`src/rtl/es_pkg.sv`:
```
// Shared types and defaults for the controlador_es I/O handshake controller.
package es_pkg;

    localparam int DEBOUNCE_CYCLES_DEF = 50000;
    localparam int DATA_WIDTH_DEF      = 28;

    typedef enum logic [1:0] {
        EXECUTA = 2'd0,
        ESPERA  = 2'd1,
        LIBERA  = 2'd2,
        PARADO  = 2'd3
    } estado_es_t;

endpackage

```
`src/rtl/controlador_es_if.sv`:
```
// Bundle between the CPU control unit and controlador_es: instruction decode
// and output bus in, clock enable, display latch and status LEDs out.
interface controlador_es_if
    import es_pkg::*;
#(
    parameter int DATA_WIDTH = DATA_WIDTH_DEF
);

    logic                  OpIn;
    logic                  OpOut;
    logic                  OpHalt;
    logic [DATA_WIDTH-1:0] dado_saida;
    logic                  cpu_enable;
    logic [DATA_WIDTH-1:0] display_reg;
    logic                  esperando;
    logic                  parado;

    modport master (
        output OpIn, OpOut, OpHalt, dado_saida,
        input  cpu_enable, display_reg, esperando, parado
    );

    modport slave (
        input  OpIn, OpOut, OpHalt, dado_saida,
        output cpu_enable, display_reg, esperando, parado
    );

endinterface

```
`src/rtl/debouncer_botao.sv`:
```
// Synchronizes and debounces the active-low confirm button; emits a one-cycle
// confirma pulse on each accepted press (release produces no pulse).
module debouncer_botao #(
    parameter int DEBOUNCE_CYCLES = 50000
) (
    input  logic clock,
    input  logic reset,
    input  logic botao,
    output logic estavel,
    output logic confirma
);

    localparam int CNT_W = $clog2(DEBOUNCE_CYCLES + 1);

    logic             sync1;
    logic             sync2;
    logic             amostra;
    logic [CNT_W-1:0] contador;

    assign amostra = ~sync2;

    always_ff @(posedge clock) begin
        if (reset) begin
            sync1 <= 1'b1;
            sync2 <= 1'b1;
        end else begin
            sync1 <= botao;
            sync2 <= sync1;
        end
    end

    // The level flips on the DEBOUNCE_CYCLES-th consecutive differing sample.
    always_ff @(posedge clock) begin
        if (reset) begin
            estavel  <= 1'b0;
            contador <= '0;
            confirma <= 1'b0;
        end else begin
            confirma <= 1'b0;
            if (amostra == estavel) begin
                contador <= '0;
            end else if (contador == CNT_W'(DEBOUNCE_CYCLES - 1)) begin
                estavel  <= amostra;
                contador <= '0;
                confirma <= amostra;
            end else begin
                contador <= contador + 1'b1;
            end
        end
    end

endmodule

```
`src/rtl/controlador_es.sv`:
```
// CPU clock-enable controller: stalls on IN until a debounced press, latches OUT
// values, stops on HALT. Define ES_OUT_PAUSE_EN to make OUT stall like IN.
module controlador_es
    import es_pkg::*;
#(
    parameter int DEBOUNCE_CYCLES = DEBOUNCE_CYCLES_DEF,
    parameter int DATA_WIDTH      = DATA_WIDTH_DEF
) (
    input  logic             clock,
    input  logic             reset,
    input  logic             botao,
    controlador_es_if.slave  bus
);

    estado_es_t            estado;
    estado_es_t            proximo;
    logic                  estavel;
    logic                  confirma;
    logic                  pausa_op;
    logic                  esperando_q;
    logic                  parado_q;
    logic [DATA_WIDTH-1:0] display_q;

    debouncer_botao #(
        .DEBOUNCE_CYCLES (DEBOUNCE_CYCLES)
    ) u_debouncer (
        .clock    (clock),
        .reset    (reset),
        .botao    (botao),
        .estavel  (estavel),
        .confirma (confirma)
    );

`ifdef ES_OUT_PAUSE_EN
    assign pausa_op = bus.OpIn | bus.OpOut;
`else
    assign pausa_op = bus.OpIn;
`endif

    always_ff @(posedge clock) begin
        if (reset) begin
            estado <= EXECUTA;
        end else begin
            estado <= proximo;
        end
    end

    // confirma and estavel rise on the same edge, so the guard only rejects a stray pulse.
    always_comb begin
        proximo = estado;
        case (estado)
            EXECUTA: begin
                if (bus.OpHalt) begin
                    proximo = PARADO;
                end else if (pausa_op) begin
                    proximo = ESPERA;
                end
            end
            ESPERA: begin
                if (confirma && estavel) begin
                    proximo = LIBERA;
                end
            end
            LIBERA:  proximo = EXECUTA;
            PARADO:  proximo = PARADO;
            default: proximo = EXECUTA;
        endcase
    end

    always_comb begin
        bus.cpu_enable = 1'b0;
        if (!reset) begin
            case (estado)
                EXECUTA: bus.cpu_enable = !bus.OpHalt && !pausa_op;
                LIBERA:  bus.cpu_enable = 1'b1;
                default: bus.cpu_enable = 1'b0;
            endcase
        end
    end

    always_ff @(posedge clock) begin
        if (reset) begin
            esperando_q <= 1'b0;
            parado_q    <= 1'b0;
            display_q   <= '0;
        end else begin
            esperando_q <= (proximo == ESPERA);
            parado_q    <= (proximo == PARADO);
            if (estado == EXECUTA && bus.OpOut) begin
                display_q <= bus.dado_saida;
            end
        end
    end

    assign bus.esperando   = esperando_q;
    assign bus.parado      = parado_q;
    assign bus.display_reg = display_q;

endmodule
```
`src/flat_wrapper.sv`:
```
// flat-port wrapper written by rule: the top's interface ports become plain ports
module controlador_es_flat import es_pkg::*;
#(
    parameter int DEBOUNCE_CYCLES = DEBOUNCE_CYCLES_DEF,
    parameter int DATA_WIDTH      = DATA_WIDTH_DEF
)
  (clock, reset, botao, bus_OpIn, bus_OpOut, bus_OpHalt, bus_dado_saida, bus_cpu_enable, bus_display_reg, bus_esperando, bus_parado);
  controlador_es_if #(.DATA_WIDTH(DATA_WIDTH)) bus_i ();
  input  logic clock;
  input  logic reset;
  input  logic botao;
  input wire logic [$bits(bus_i.OpIn)-1:0] bus_OpIn;
  input wire logic [$bits(bus_i.OpOut)-1:0] bus_OpOut;
  input wire logic [$bits(bus_i.OpHalt)-1:0] bus_OpHalt;
  input wire logic [$bits(bus_i.dado_saida)-1:0] bus_dado_saida;
  output wire logic [$bits(bus_i.cpu_enable)-1:0] bus_cpu_enable;
  output wire logic [$bits(bus_i.display_reg)-1:0] bus_display_reg;
  output wire logic [$bits(bus_i.esperando)-1:0] bus_esperando;
  output wire logic [$bits(bus_i.parado)-1:0] bus_parado;
  assign bus_i.OpIn = bus_OpIn;
  assign bus_i.OpOut = bus_OpOut;
  assign bus_i.OpHalt = bus_OpHalt;
  assign bus_i.dado_saida = bus_dado_saida;
  assign bus_cpu_enable = bus_i.cpu_enable;
  assign bus_display_reg = bus_i.display_reg;
  assign bus_esperando = bus_i.esperando;
  assign bus_parado = bus_i.parado;
  controlador_es #(.DEBOUNCE_CYCLES(DEBOUNCE_CYCLES), .DATA_WIDTH(DATA_WIDTH)) u_core (.clock(clock), .reset(reset), .botao(botao), .bus(bus_i));
endmodule
```
`config.mk`:
```
export PLATFORM = asap7
export DESIGN_NAME = controlador_es_flat
export DESIGN_NICKNAME = d
export VERILOG_FILES = /design/src/rtl/es_pkg.sv /design/src/rtl/controlador_es_if.sv /design/src/rtl/debouncer_botao.sv /design/src/rtl/controlador_es.sv /design/src/flat_wrapper.sv
export SDC_FILE = /design/constraint.sdc
export NUM_CORES = 1
export LEC_CHECK = 0
export BUFFER_PORTS_ARGS = -buffer_cell BUFx2_ASAP7_75t_R
export CAP_MARGIN = 10
export CORE_ASPECT_RATIO = 1.75
export CORE_MARGIN = 2
export CORE_UTILIZATION = 53
export CORNER = BC
export DETAILED_ROUTE_END_ITERATION = 8
export PLACE_DENSITY = 0.9
export SETUP_SLACK_MARGIN = 2.0
export SLEW_MARGIN = 10
export SYNTH_ARGS = -nofsm -noshare
export SYNTH_HDL_FRONTEND = slang
export SYNTH_SLANG_ARGS = --single-unit
```
`constraint.sdc`:
```
# times in ps, capacitances in fF
create_clock -name clock -period 230 [get_ports clock]
set_clock_uncertainty 15 [all_clocks]
set_input_delay 23 -clock clock [delete_from_list [all_inputs] [get_ports clock]]
set_output_delay 23 -clock clock [all_outputs]
set_load 1 [all_outputs]
```
# Word level (Yosys, flattened, before mapping)
# Index checks and enable logic that the tools add are counted.
# totals
regBits	52
input_bits	34
word_cells	35
# classes
addsub	1
n_eq_ne	7
muxes	6
bitwise_logic	3
reduce_logical	9
# op_table
operator	count
$add A16 B1 Y16 const B	1
$eq A16 B16 Y1 const B	1
$pmux W2 S4	1
$eq A2 B2 Y1 const B	3
$mux W2	3
$reduce_or A3 Y1	2
$eq A2 B1 Y1 const B	2
$logic_and A1 B1 Y1	3
$not A1 Y1	3
$logic_not A1 Y1	2
$logic_not A2 Y1	1
$pmux W1 S2	1
$reduce_and A2 Y1	1
$eq A1 B1 Y1	1
$mux W1	1

# Depth between registers and ports, before layout
# Gate-level depths: netlist of the first run.
# depth
depth_word	4
mapped_depth	5
mapped_depth_nobuf	4

# Cells and area by module
# Synthesis of the first run repeated with hierarchy kept, for this count alone.
# hier_totals
cells_unflattened	237
hier_area_um2	32.324
# modules_own_cells
module	instances	cells_each	area_per_inst_um2	seq_area_each_um2
controlador_es	1	147	19.741	9.331
debouncer_botao	1	90	12.583	5.832

# Worst setup path after synthesis of the first run
# Ideal clock, no wire load.
# synth_path
kind	reg-to-reg
start	register u_core.u_debouncer.contador[0]
end	register u_core.u_debouncer.contador[15]
setup_time_ps	10.1
arrival_ps	171.6
setup_slack_ps	33.3
path_stages_with_launch	5
n_path_buf	0
period_less_slack_ps	196.7
path_cell_list	DFFHQNx1 > OR4x1 > OR4x1 > OA211x2 > OA211x2
# synth_between
elab_chain_cells	2
elab_cells_between_ends	3
classes_between	add/sub: 1; eq/ne: 1; reduce/logical: 1
# synth_rtl
element	line	rtl
from (decl)	debouncer_botao.sv:18	logic [CNT_W-1:0] contador;
from (signal assigned)	debouncer_botao.sv:47	contador <= contador + 1'b1;
parallel branches: the longest is 2 deep, another holds $add A16 B1 Y16	-	
# Several ways; the timed one is not identified.
# A chain may end at the register's enable or synchronous reset.

# Worst setup path in the final report of the first run
# layout_path
start	register u_core.u_debouncer.contador[0]
end	register u_core.u_debouncer.contador[4]
# The elaborated chain is that of the path after synthesis.

==> results.py, run 1 <==
metrics = {
    "outcome": {
        "status": "complete, no violations",
    },
    "final_layout": {
        "final_layout_size_suffix_gt1_share_pct": 54.34,
        "final_area_sq_um": 42.69,
        "largest_reg_flops": 28,
        "syn2layout_area_growth_pct": 35.74,
        "diodes": 0,
        "fin_util_pct": 74.66,
        "fin_nets": 393,
    },
    "place": {
        "place_ws_ps": 16.52,
        "dp_hpwl_um": 499,
        "placed_area_sq_um": 37.73,
        "place.gp.congestion": 0.4937,
        "portBuffers": 64,
    },
    "timing": {
        "finalSetupTns_ps": 0,
        "maxSlewHeadroom_pct": 76.70,
        "worstMarginPinSlew_ps": 74.58,
        "rsz0062_at_grt": "false",
        "final.period_utilization_pct": 92.08,
        "setup_viol": 0,
        "maxSlewViolCount": 0,
        "finalWorstSetupSlack_ps": 18.21,
        "period_needed_ps": 211.8,
        "max_freq_mhz": 4722,
        "finalHoldViolations": 0,
    },
    "flow_run": {
        "drv_cap": 0,
    },
    "setup_path": {
        "critPathMaxFanout": 10,
        "crit_top_cell": "OR4x1",
        "r2r_end": "u_core.u_debouncer.contador[4]$_SDFF_PP0_",
        "crit_slowest_cell": "DFFHQNx1",
        "crit_required_ps": 257,
        "crit_type": "register to register",
        "startpoint": "u_core.u_debouncer.contador[0]$_SDFF_PP0_",
        "critPathTopFamily": "simple AND/OR/NAND/NOR gates",
        "crit_path_max_incr_delay_ps": 55,
        "path_buf_inv": 1,
        "worstSetupEndpointType": "register",
        "cp_cell_sequence": "OR4x1 -> OR4x1 -> OA211x2 -> BUFx3 -> AND3x2",
        "cp-start-kind": "register",
        "cp_num_cells": 5,
        "ff2ff_path_depth": 5,
        "cp.arrival_ps": 239,
        "reg2reg_from": "u_core.u_debouncer.contador[0]$_SDFF_PP0_",
        "regToRegSetupSlack_ps": 18,
        "cp-endpoint": "u_core.u_debouncer.contador[4]$_SDFF_PP0_",
    },
    "clocking": {
        "numCtsBuffers": 5,
        "cts-htree-levels": 2,
        "post_cts_resized": 0,
        "path_clk_slew_ps": 29,
        "cts_sinks": 52,
        "clk_latency_ps": 41,
        "cts_tree": "built",
        "cts-root-buf": "BUFx2",
        "clockBufferDepth": 2,
    },
    "floorplan": {
        "die_area_sq_um": 139.4,
        "initial_core_util_pct": 55.00,
        "die_x_um": 9.823,
        "ios": 65,
        "die_h_um": 14.19,
        "rows": 37,
        "core_area_sq_um": 57.18,
    },
    "global_routing": {
        "grt_max_degree": 35,
        "first_global_vias": 2496,
        "grt.overflow.total": 0,
        "grt_pass1_wl_mm": 1.175,
        "grt_util_all_layers_pct": 6.509,
    },
    "yosys": {
        "yosysSeqAreaShare_pct": 48.22,
        "syn_nets": 267,
        "synthTopCellsByCount": "52 x DFFHQNx1, 37 x INVx1, 31 x OA211x2, 30 x AO21x1, 12 x NAND2x1",
        "netlist_instances": 233,
        "synth_ff_type": "DFFHQNx1",
        "syn-cell-area_sq_um": 31.45,
        "yosys.area.top_type_share_pct": 48.22,
        "yosysTopAreaCell": "DFFHQNx1",
        "synth_cell_types": 25,
        "synth_area_leaders": "DFFHQNx1 48%, OA211x2 11%, AO21x1 8.3%",
        "synthMostInstantiatedCell": "DFFHQNx1",
        "yosysWarnings": 1,
        "ys_async_sr_fraction_pct": 0,
        "syn_avg_cell_area_sq_um": 0.1350,
        "synth_seq_cells": 52,
    },
    "drt": {
        "drc": 0,
        "drt.antenna.violating_nets": 0,
        "vias_per_cell": 5.905,
        "wl_per_cell_um": 1.738,
        "drt-total-wl_um": 749,
        "dr.pass1.iters": 4,
        "dr.first_iter.drc_count": 81,
        "vias": 2545,
    },
    "power_and_ir_drop": {
        "power_w": 0.0006728,
        "power_density_nw_per_um2": 15760,
        "irDropWorstVdd_mv": 10.18,
        "power_leakage_nw": 24.06,
    },
    "worst_hold_path": {
        "hold_class": "primary input to register",
    },
}
==> routing by layer <==
metal | routed length, um | GRT usage (%) | share of wire (%) | vias to the layer above
M1 | - | - | - | 1044
M2 | 258 | 11.70 | 34 | 1323
M3 | 395 | 14.78 | 53 | 139
M4 | 47 | 1.860 | 6.3 | 39
M5 | 48 | 3.080 | 6.4 | 0
M6 | 0 | 0 | 0 | 0
M7 | 0 | 0 | 0 | -
==> timing repair <==
item,CTS,global route
setup buffers,0,0
hold endpoints to repair,33,0
hold buffers,63,0
==> worst register-to-register path, delay by kind of cell (launching register included) <==
family	cells	stage delay, ps
AOI/OAI and AO/OA	1	36
and+or+nand+nor	3	85
buffers and inverters	1	22
DFF	1	55
==> power breakdown <==
| part | leakage, nW | switching (W) | internal, W |
|---|---|---|---|
| Clock | 0.217 | 0.0000977 | 0.0000298 |
| Sequential | 8.40 | 0.00000856 | 0.000370 |
| Combinational | 15.4 | 0.0000703 | 0.0000962 |
| Total | 24.1 | 0.000177 | 0.000496 |
==> how the worst min path moves through the flow <==
stage                                              from                             endpoint  cells past startpoint
floorplan                                         reset          u_core.estado[0]$_SDFF_PP0_                      1
global placement    u_core.u_debouncer.sync1$_SDFF_PP1_  u_core.u_debouncer.sync2$_SDFF_PP1_                      1
detailed placement  u_core.u_debouncer.sync1$_SDFF_PP1_  u_core.u_debouncer.sync2$_SDFF_PP1_                      1
CTS                                               reset         u_core.bus.parado$_SDFF_PP0_                      4
global route                                      botao  u_core.u_debouncer.sync1$_SDFF_PP1_                      4
finish                                            reset         u_core.bus.parado$_SDFF_PP0_                      4
==> final cells by class <==
class / instances / area (sq um)
multi-input combinational: 131 / 13.63
timing repair buffer: 132 / 9.754
fill: 254 / 14.49
tap: 74 / 2.158
sequential: 52 / 15.16
inverter: 37 / 1.618
clock buffer: 5 / 0.3645
==> cell families after synthesis <==
logic type | count (synthesis) | synth area share, %
buffers and inverters | 50 | 8.438
AND/OR/NAND/NOR | 56 | 17.15
AO/OA/AOI/OAI | 71 | 24.15
flip-flops | 52 | 48.22
XOR/XNOR | 4 | 2.040
==> placed cells by master, fill, tap and decap left out, drive strengths merged, types with 2 or more instances in the layout <==
cell,n
AND2,4
AND3,14
AO21,30
AO31,2
BUF,137
DFFHQN,52
INV,37
NAND2,12
NOR2,5
OA21,3
OA211,31
OAI21,4
OR2,5
OR3,6
OR4,4
OR5,4
XNOR2,3
==> per-stage QoR <==
stage               instances  hold WS, ps
floorplan                 233        3.471
global placement          363        15.73
detailed placement        363        16.21
CTS                       431       0.5631
global route              431       0.1404
finish                    431        1.341
Note: power is estimated with default switching activity, not from simulation.
==> inputs of run 2 (changes only) <==
--- a/config.mk
+++ b/config.mk
@@ -5,11 +5,12 @@
 export SDC_FILE = /design/constraint.sdc
 export NUM_CORES = 1
 export LEC_CHECK = 0
+export ABC_AREA = 1
 export BUFFER_PORTS_ARGS = -buffer_cell BUFx2_ASAP7_75t_R
 export CAP_MARGIN = 10
 export CORE_ASPECT_RATIO = 1.75
 export CORE_MARGIN = 2
-export CORE_UTILIZATION = 53
+export CORE_UTILIZATION = 54
 export CORNER = BC
 export DETAILED_ROUTE_END_ITERATION = 8
 export PLACE_DENSITY = 0.9
==> results.py, run 2 <==
metrics = {
    "yosys": {
        "synthMostInstantiatedCell": "INVx1",
        "synthTopCellsByCount": "76 x INVx1, 52 x DFFHQNx1, 44 x NAND2x1, 28 x OA211x2, 26 x NOR2x1",
        "synth_comb_area_leader": "simple AND/OR/NAND/NOR gates",
        "ys_async_sr_fraction_pct": 0,
        "netlist_instances": 292,
        "syn-cell-area_sq_um": 36.01,
        "syn_avg_cell_area_sq_um": 0.1233,
        "synth-compound-area-share_pct": 14.29,
        "yosys.area_share.simple_pct": 27.57,
        "synth_area_leaders": "DFFHQNx1 42%, NAND2x1 11%, INVx1 9.2%",
        "synth_seq_cells": 52,
        "synth_ff_type": "DFFHQNx1",
        "syn_nets": 326,
        "yosysSeqAreaShare_pct": 42.11,
        "yosysWarnings": 1,
        "synth_xor_area_share_pct": 4.008,
        "synth_cell_types": 25,
        "synthAdderAreaFrac_pct": 0,
        "yosys.area.top_type_share_pct": 42.11,
        "yosysTopAreaCell": "DFFHQNx1",
    },
    "final_layout": {
        "final_common_cell": "BUFx2",
        "diodes": 0,
        "fin_util_pct": 72.29,
        "final_area_sq_um": 46.45,
        "most-common-layout-cells": "107 x BUFx2, 76 x INVx1, 52 x DFFHQNx1",
        "fin_nets": 428,
        "syn2layout_area_growth_pct": 28.99,
        "instances_no_fill": 473,
        "final_layout_size_suffix_gt1_share_pct": 43.04,
        "largest_reg_flops": 28,
    },
    "place": {
        "dp_hpwl_um": 510.7,
        "post-place-cells": 427,
        "place_ws_ps": 37.02,
        "portBuffers": 64,
        "place.gp.congestion": 0.5542,
        "placed_area_sq_um": 42.33,
    },
    "global_routing": {
        "grt_pass1_wl_mm": 1.134,
        "grt.overflow.total": 0,
        "first_global_vias": 2585,
        "grt_max_degree": 57,
        "grt_util_all_layers_pct": 5.820,
    },
    "power_and_ir_drop": {
        "pwr-share-seq_pct": 48.6,
        "swShare_pct": 23.35,
        "p_int_w": 0.0005896,
        "power.net_switching_w": 0.0001796,
        "power_leakage_nw": 27.22,
        "p_clk_share_pct": 35.2,
        "combPwrFrac_pct": 16.1,
        "irDropWorstVdd_mv": 7.488,
        "power_density_nw_per_um2": 16560,
    },
    "floorplan": {
        "rows": 39,
        "die_x_um": 10.17,
        "ios": 65,
        "core_area_sq_um": 64.25,
        "initial_core_util_pct": 56.05,
        "die_h_um": 14.80,
        "die_area_sq_um": 150.6,
    },
    "drt": {
        "drt-total-wl_um": 695,
        "vias": 2565,
        "drt.antenna.violating_nets": 0,
        "dr.pass1.iters": 4,
        "dr.first_iter.drc_count": 19,
        "vias_per_cell": 5.423,
        "drc": 0,
        "wl_per_cell_um": 1.469,
    },
    "timing": {
        "maxSlewHeadroom_pct": 72.45,
        "maxSlewViolCount": 0,
        "final.period_utilization_pct": 86.92,
        "period_needed_ps": 199.9,
        "worstMarginPinSlew_ps": 88.17,
        "max_freq_mhz": 5002,
        "setup_viol": 0,
        "finalHoldViolations": 0,
        "rsz0062_at_grt": "false",
        "finalWorstSetupSlack_ps": 30.10,
        "finalSetupTns_ps": 0,
    },
    "worst_hold_path": {
        "hold_class": "primary input to register",
    },
    "setup_path": {
        "critPathMaxFanout": 16,
        "worstSetupEndpointType": "register",
        "regToRegSetupSlack_ps": 30,
        "crit_required_ps": 248,
        "cp.arrival_ps": 218,
        "cp-start-kind": "register",
        "crit_type": "register to register",
    },
    "clocking": {
        "path_clk_slew_ps": 37,
        "numCtsBuffers": 5,
        "clk_latency_ps": 44,
        "post_cts_resized": 0,
        "cts_sinks": 52,
        "cts_tree": "built",
        "cts-root-buf": "BUFx2",
        "cts-htree-levels": 2,
        "clockBufferDepth": 2,
    },
    "outcome": {
        "status": "complete, no violations",
    },
    "flow_run": {
        "drv_cap": 0,
    },
}
-- run 2: cell types whose count changed in the layout (fill, tap and decap cells not counted), sizes merged, moves of 6 or more --
| cell | previous run | this run |
|---|---|---|
| OR3 | 6 | 0 |
| BUF | 137 | 113 |
| AO21 | 30 | 3 |
| NOR2 | 5 | 32 |
| AND3 | 14 | 2 |
| NAND2 | 12 | 47 |
| INV | 37 | 77 |
-- run 2: logic make-up (layout without fill, tap and decap cells) --
family | after synthesis | in the layout
AND/OR/NAND/NOR | 99 | 99
buffers and inverters | 87 | 190
flip-flops | 52 | 52
AO/OA/AOI/OAI | 45 | 45
XOR/XNOR | 9 | 9
-- run 2: repair_timing --
item / 4_1_cts / 5_1_grt
setup buffers: 0 / 0
hold buffers: 36 / 2
hold endpoints to repair: 33 / 2
-- run 2: area by class of cell --
cell class | count | area, sq um
timing repair buffer | 105 | 7.757
tap | 78 | 2.274
inverter | 77 | 3.383
fill | 312 | 17.80
sequential | 52 | 15.16
clock buffer | 8 | 1.356
multi-input combinational | 153 | 16.52
-- run 2: routing by layer --
layer / wire [um] / part of all wire [%] / track usage (%)
M7: 0 / 0 / 0
M3: 360 / 52 / 12.51
M2: 235 / 34 / 11.07
M6: 0 / 0 / 0
M4: 57 / 8.2 / 2.065
M5: 42 / 6.0 / 2.570
-- run 2: through the flow --
stage	hold WS [ps]	power, W
floorplan	2.734	0.0004581
global placement	15.62	0.0004944
detailed placement	15.75	0.0004958
CTS	0.2668	0.0007709
global route	4.467	0.0007877
finish	5.401	0.0007692
-- run 2: worst max-delay path, cell delays in order (launching register included) --
cell and delay, ps:
DFFHQNx1 58, NOR2x2 19, NAND2x2 16, NOR2x2 10
NAND2x2 10, OAI21x1 8, BUFx3 29, AOI21x1 16
-- run 2: final timing paths --
check                           cells after the start                                    endpoint                                       from
worst min-delay path                                5     u_core.bus.display_reg[22]$_SDFFE_PP0P_                         bus_dado_saida[22]
worst min register to register                      1         u_core.u_debouncer.sync2$_SDFF_PP1_        u_core.u_debouncer.sync1$_SDFF_PP1_
worst max register to register                      7  u_core.u_debouncer.contador[15]$_SDFF_PP0_  u_core.u_debouncer.contador[8]$_SDFF_PP0_
worst max-delay path                                7  u_core.u_debouncer.contador[15]$_SDFF_PP0_  u_core.u_debouncer.contador[8]$_SDFF_PP0_
-- run 2: power by group through the flow --
stage	Sequential, W	Clock (W)	Combinational [W]
after global placement	0.000386	0	0.000108
after global routing	0.000375	0.000282	0.000131
after detailed placement	0.000387	0	0.000109
final	0.000374	0.000271	0.000124
after floorplan	0.000386	0	0.0000721
after CTS	0.000374	0.000274	0.000123
==> inputs of run 3 (changes only) <==
--- a/config.mk
+++ b/config.mk
@@ -10,10 +10,11 @@
 export CAP_MARGIN = 10
 export CORE_ASPECT_RATIO = 1.75
 export CORE_MARGIN = 2
-export CORE_UTILIZATION = 54
+export CORE_UTILIZATION = 59
 export CORNER = BC
 export DETAILED_ROUTE_END_ITERATION = 8
-export PLACE_DENSITY = 0.9
+export GPL_TIMING_DRIVEN = 0
+export PLACE_DENSITY = 0.95
 export SETUP_SLACK_MARGIN = 2.0
 export SLEW_MARGIN = 10
 export SYNTH_ARGS = -nofsm -noshare
==> constraint.sdc (replaced) <==
# times in ps, capacitances in fF
create_clock -name clock -period 240 [get_ports clock]
set_clock_uncertainty 15 [all_clocks]
set_input_delay 24 -clock clock [delete_from_list [all_inputs] [get_ports clock]]
set_output_delay 24 -clock clock [all_outputs]
set_load 1 [all_outputs]
==> results.py, run 3 (same netlist as run 2, synthesis figures left out) <==
metrics = {
    "setup_path": {
        "crit_required_ps": 258,
        "cp-start-kind": "register",
        "crit_type": "register to register",
        "cp_cell_sequence": "NOR2x2 -> NAND2x2 -> NOR2x2 -> NAND2x2 -> OAI21x1 -> BUFx12f -> AOI21x1",
        "crit_slowest_cell": "DFFHQNx1",
        "critPathMaxFanout": 10,
        "worstSetupEndpointType": "register",
        "crit_path_max_incr_delay_ps": 58,
        "cp.arrival_ps": 225,
    },
    "drt": {
        "drc": 0,
        "drt.antenna.violating_nets": 0,
        "wl_per_cell_um": 1.584,
        "wl_m3_um": 399,
        "wl_m2_um": 254,
        "dr.pass1.iters": 2,
        "dr.first_iter.drc_count": 30,
        "vias": 2579,
        "route.m4.wl_um": 56,
        "vias_per_cell": 5.452,
        "drt-total-wl_um": 749,
    },
    "floorplan": {
        "rows": 37,
        "die_area_sq_um": 142.0,
        "core_area_sq_um": 58.26,
        "ios": 65,
        "die_h_um": 14.33,
        "initial_core_util_pct": 61.81,
        "die_x_um": 9.905,
    },
    "timing": {
        "setup_viol": 0,
        "finalWorstSetupSlack_ps": 32.81,
        "finalSetupTns_ps": 0,
        "worstMarginPinSlew_ps": 68.63,
        "period_needed_ps": 207.2,
        "maxSlewViolCount": 0,
        "rsz0062_at_grt": "false",
        "max_freq_mhz": 4827,
        "finalHoldViolations": 0,
        "final.period_utilization_pct": 86.33,
        "maxSlewHeadroom_pct": 78.55,
    },
    "place": {
        "place.gp.congestion": 0.5056,
        "post-place-cells": 430,
        "place_ws_ps": 36.94,
        "dp_hpwl_um": 550.5,
        "portBuffers": 64,
    },
    "global_routing": {
        "grt_util_all_layers_pct": 6.505,
        "grt_pass1_wl_mm": 1.210,
        "grt.overflow.total": 0,
        "first_global_vias": 2587,
        "grt_max_degree": 16,
    },
    "final_layout": {
        "final_common_cell": "BUFx2",
        "diodes": 0,
        "final_layout_size_suffix_gt1_share_pct": 43.61,
        "largest_reg_flops": 28,
        "most-common-layout-cells": "112 x BUFx2, 76 x INVx1, 52 x DFFHQNx1",
        "instances_no_fill": 473,
        "syn2layout_area_growth_pct": 28.78,
        "fin_nets": 432,
        "fillers": 249,
    },
    "clocking": {
        "cts-htree-levels": 2,
        "cts_sinks": 52,
        "clk_latency_ps": 43,
        "cts-root-buf": "BUFx2",
        "path_clk_slew_ps": 35,
        "numCtsBuffers": 5,
        "cts_setup_buffers": 0,
        "clockBufferDepth": 2,
        "post_cts_resized": 0,
        "cts_tree": "built",
    },
    "outcome": {
        "status": "complete, no violations",
    },
    "power_and_ir_drop": {
        "power_leakage_nw": 27.33,
        "irDropWorstVdd_mv": 8.978,
        "power_density_nw_per_um2": 14770,
    },
    "flow_run": {
        "drv_cap": 0,
    },
    "worst_hold_path": {
        "hold_class": "primary input to register",
    },
}
## run 3: power by group
part           total, W  leakage [nW]  switching (W)  internal, W
clock          0.000204         0.805       0.000105    0.0000993
combinational  0.000122          18.1      0.0000573    0.0000649
sequential     0.000358          8.41     0.00000717     0.000351
total          0.000685          27.3       0.000170     0.000515
## run 3: path summary, 6_finish.rpt
check / start / to / slack (ps) / cells after the start
max: u_core.u_debouncer.contador[8]$_SDFF_PP0_ / u_core.u_debouncer.contador[9]$_SDFF_PP0_ / 33 / 7
min: reset / u_core.bus.esperando$_SDFF_PP0_ / 3 / 4
max reg2reg: u_core.u_debouncer.contador[8]$_SDFF_PP0_ / u_core.u_debouncer.contador[9]$_SDFF_PP0_ / 33 / 7
min reg2reg: u_core.u_debouncer.sync1$_SDFF_PP1_ / u_core.u_debouncer.sync2$_SDFF_PP1_ / 17 / 1
## run 3: repair_timing
action,CTS,global route
setup endpoints to repair,0,0
hold buffers,35,0
hold endpoints to repair,33,0
## run 3: worst max-delay path, delay by kind of cell (launching register included)
kind | cells | cell delay, ps
flops | 1 | 58
simple gates | 4 | 56
buf+inv | 1 | 26
compound gates | 2 | 37
## run 3: stage by stage
stage               hold WS [ps]  cell area [sq um]  total power (W)  utilization, %
finish                     2.739              46.38        0.0006850           79.60
global route               1.756              46.38        0.0007034           79.60
CTS                        1.589              46.38        0.0006857           79.60
detailed placement         15.86              42.84        0.0004792           73.52
global placement           16.03              42.84        0.0004776           73.52
floorplan                  3.734              36.01        0.0004390               -
## run 3: layout make-up
class | count | area, sq um | area share, %
flip-flops and latches | 52 | 15.16 | 32.69
plain buffers | 10 | 0.9477 | 2.043
inverters | 77 | 3.383 | 7.293
repair buffers | 99 | 7.217 | 15.56
clock buffers | 8 | 0.9914 | 2.138
multi-input cells | 153 | 16.52 | 35.62
well taps | 74 | 2.158 | 4.653
## run 3: per-layer routing
| metal | part of all wire [%] | up-vias | GRT usage (%) |
|---|---|---|---|
| M7 | 0 | - | 0 |
| M6 | 0 | 0 | 0 |
| M5 | 5.2 | 0 | 2.705 |
| M4 | 7.5 | 34 | 2.126 |
| M3 | 53 | 143 | 14.71 |
| M2 | 34 | 1316 | 11.83 |
| M1 | - | 1086 | - |
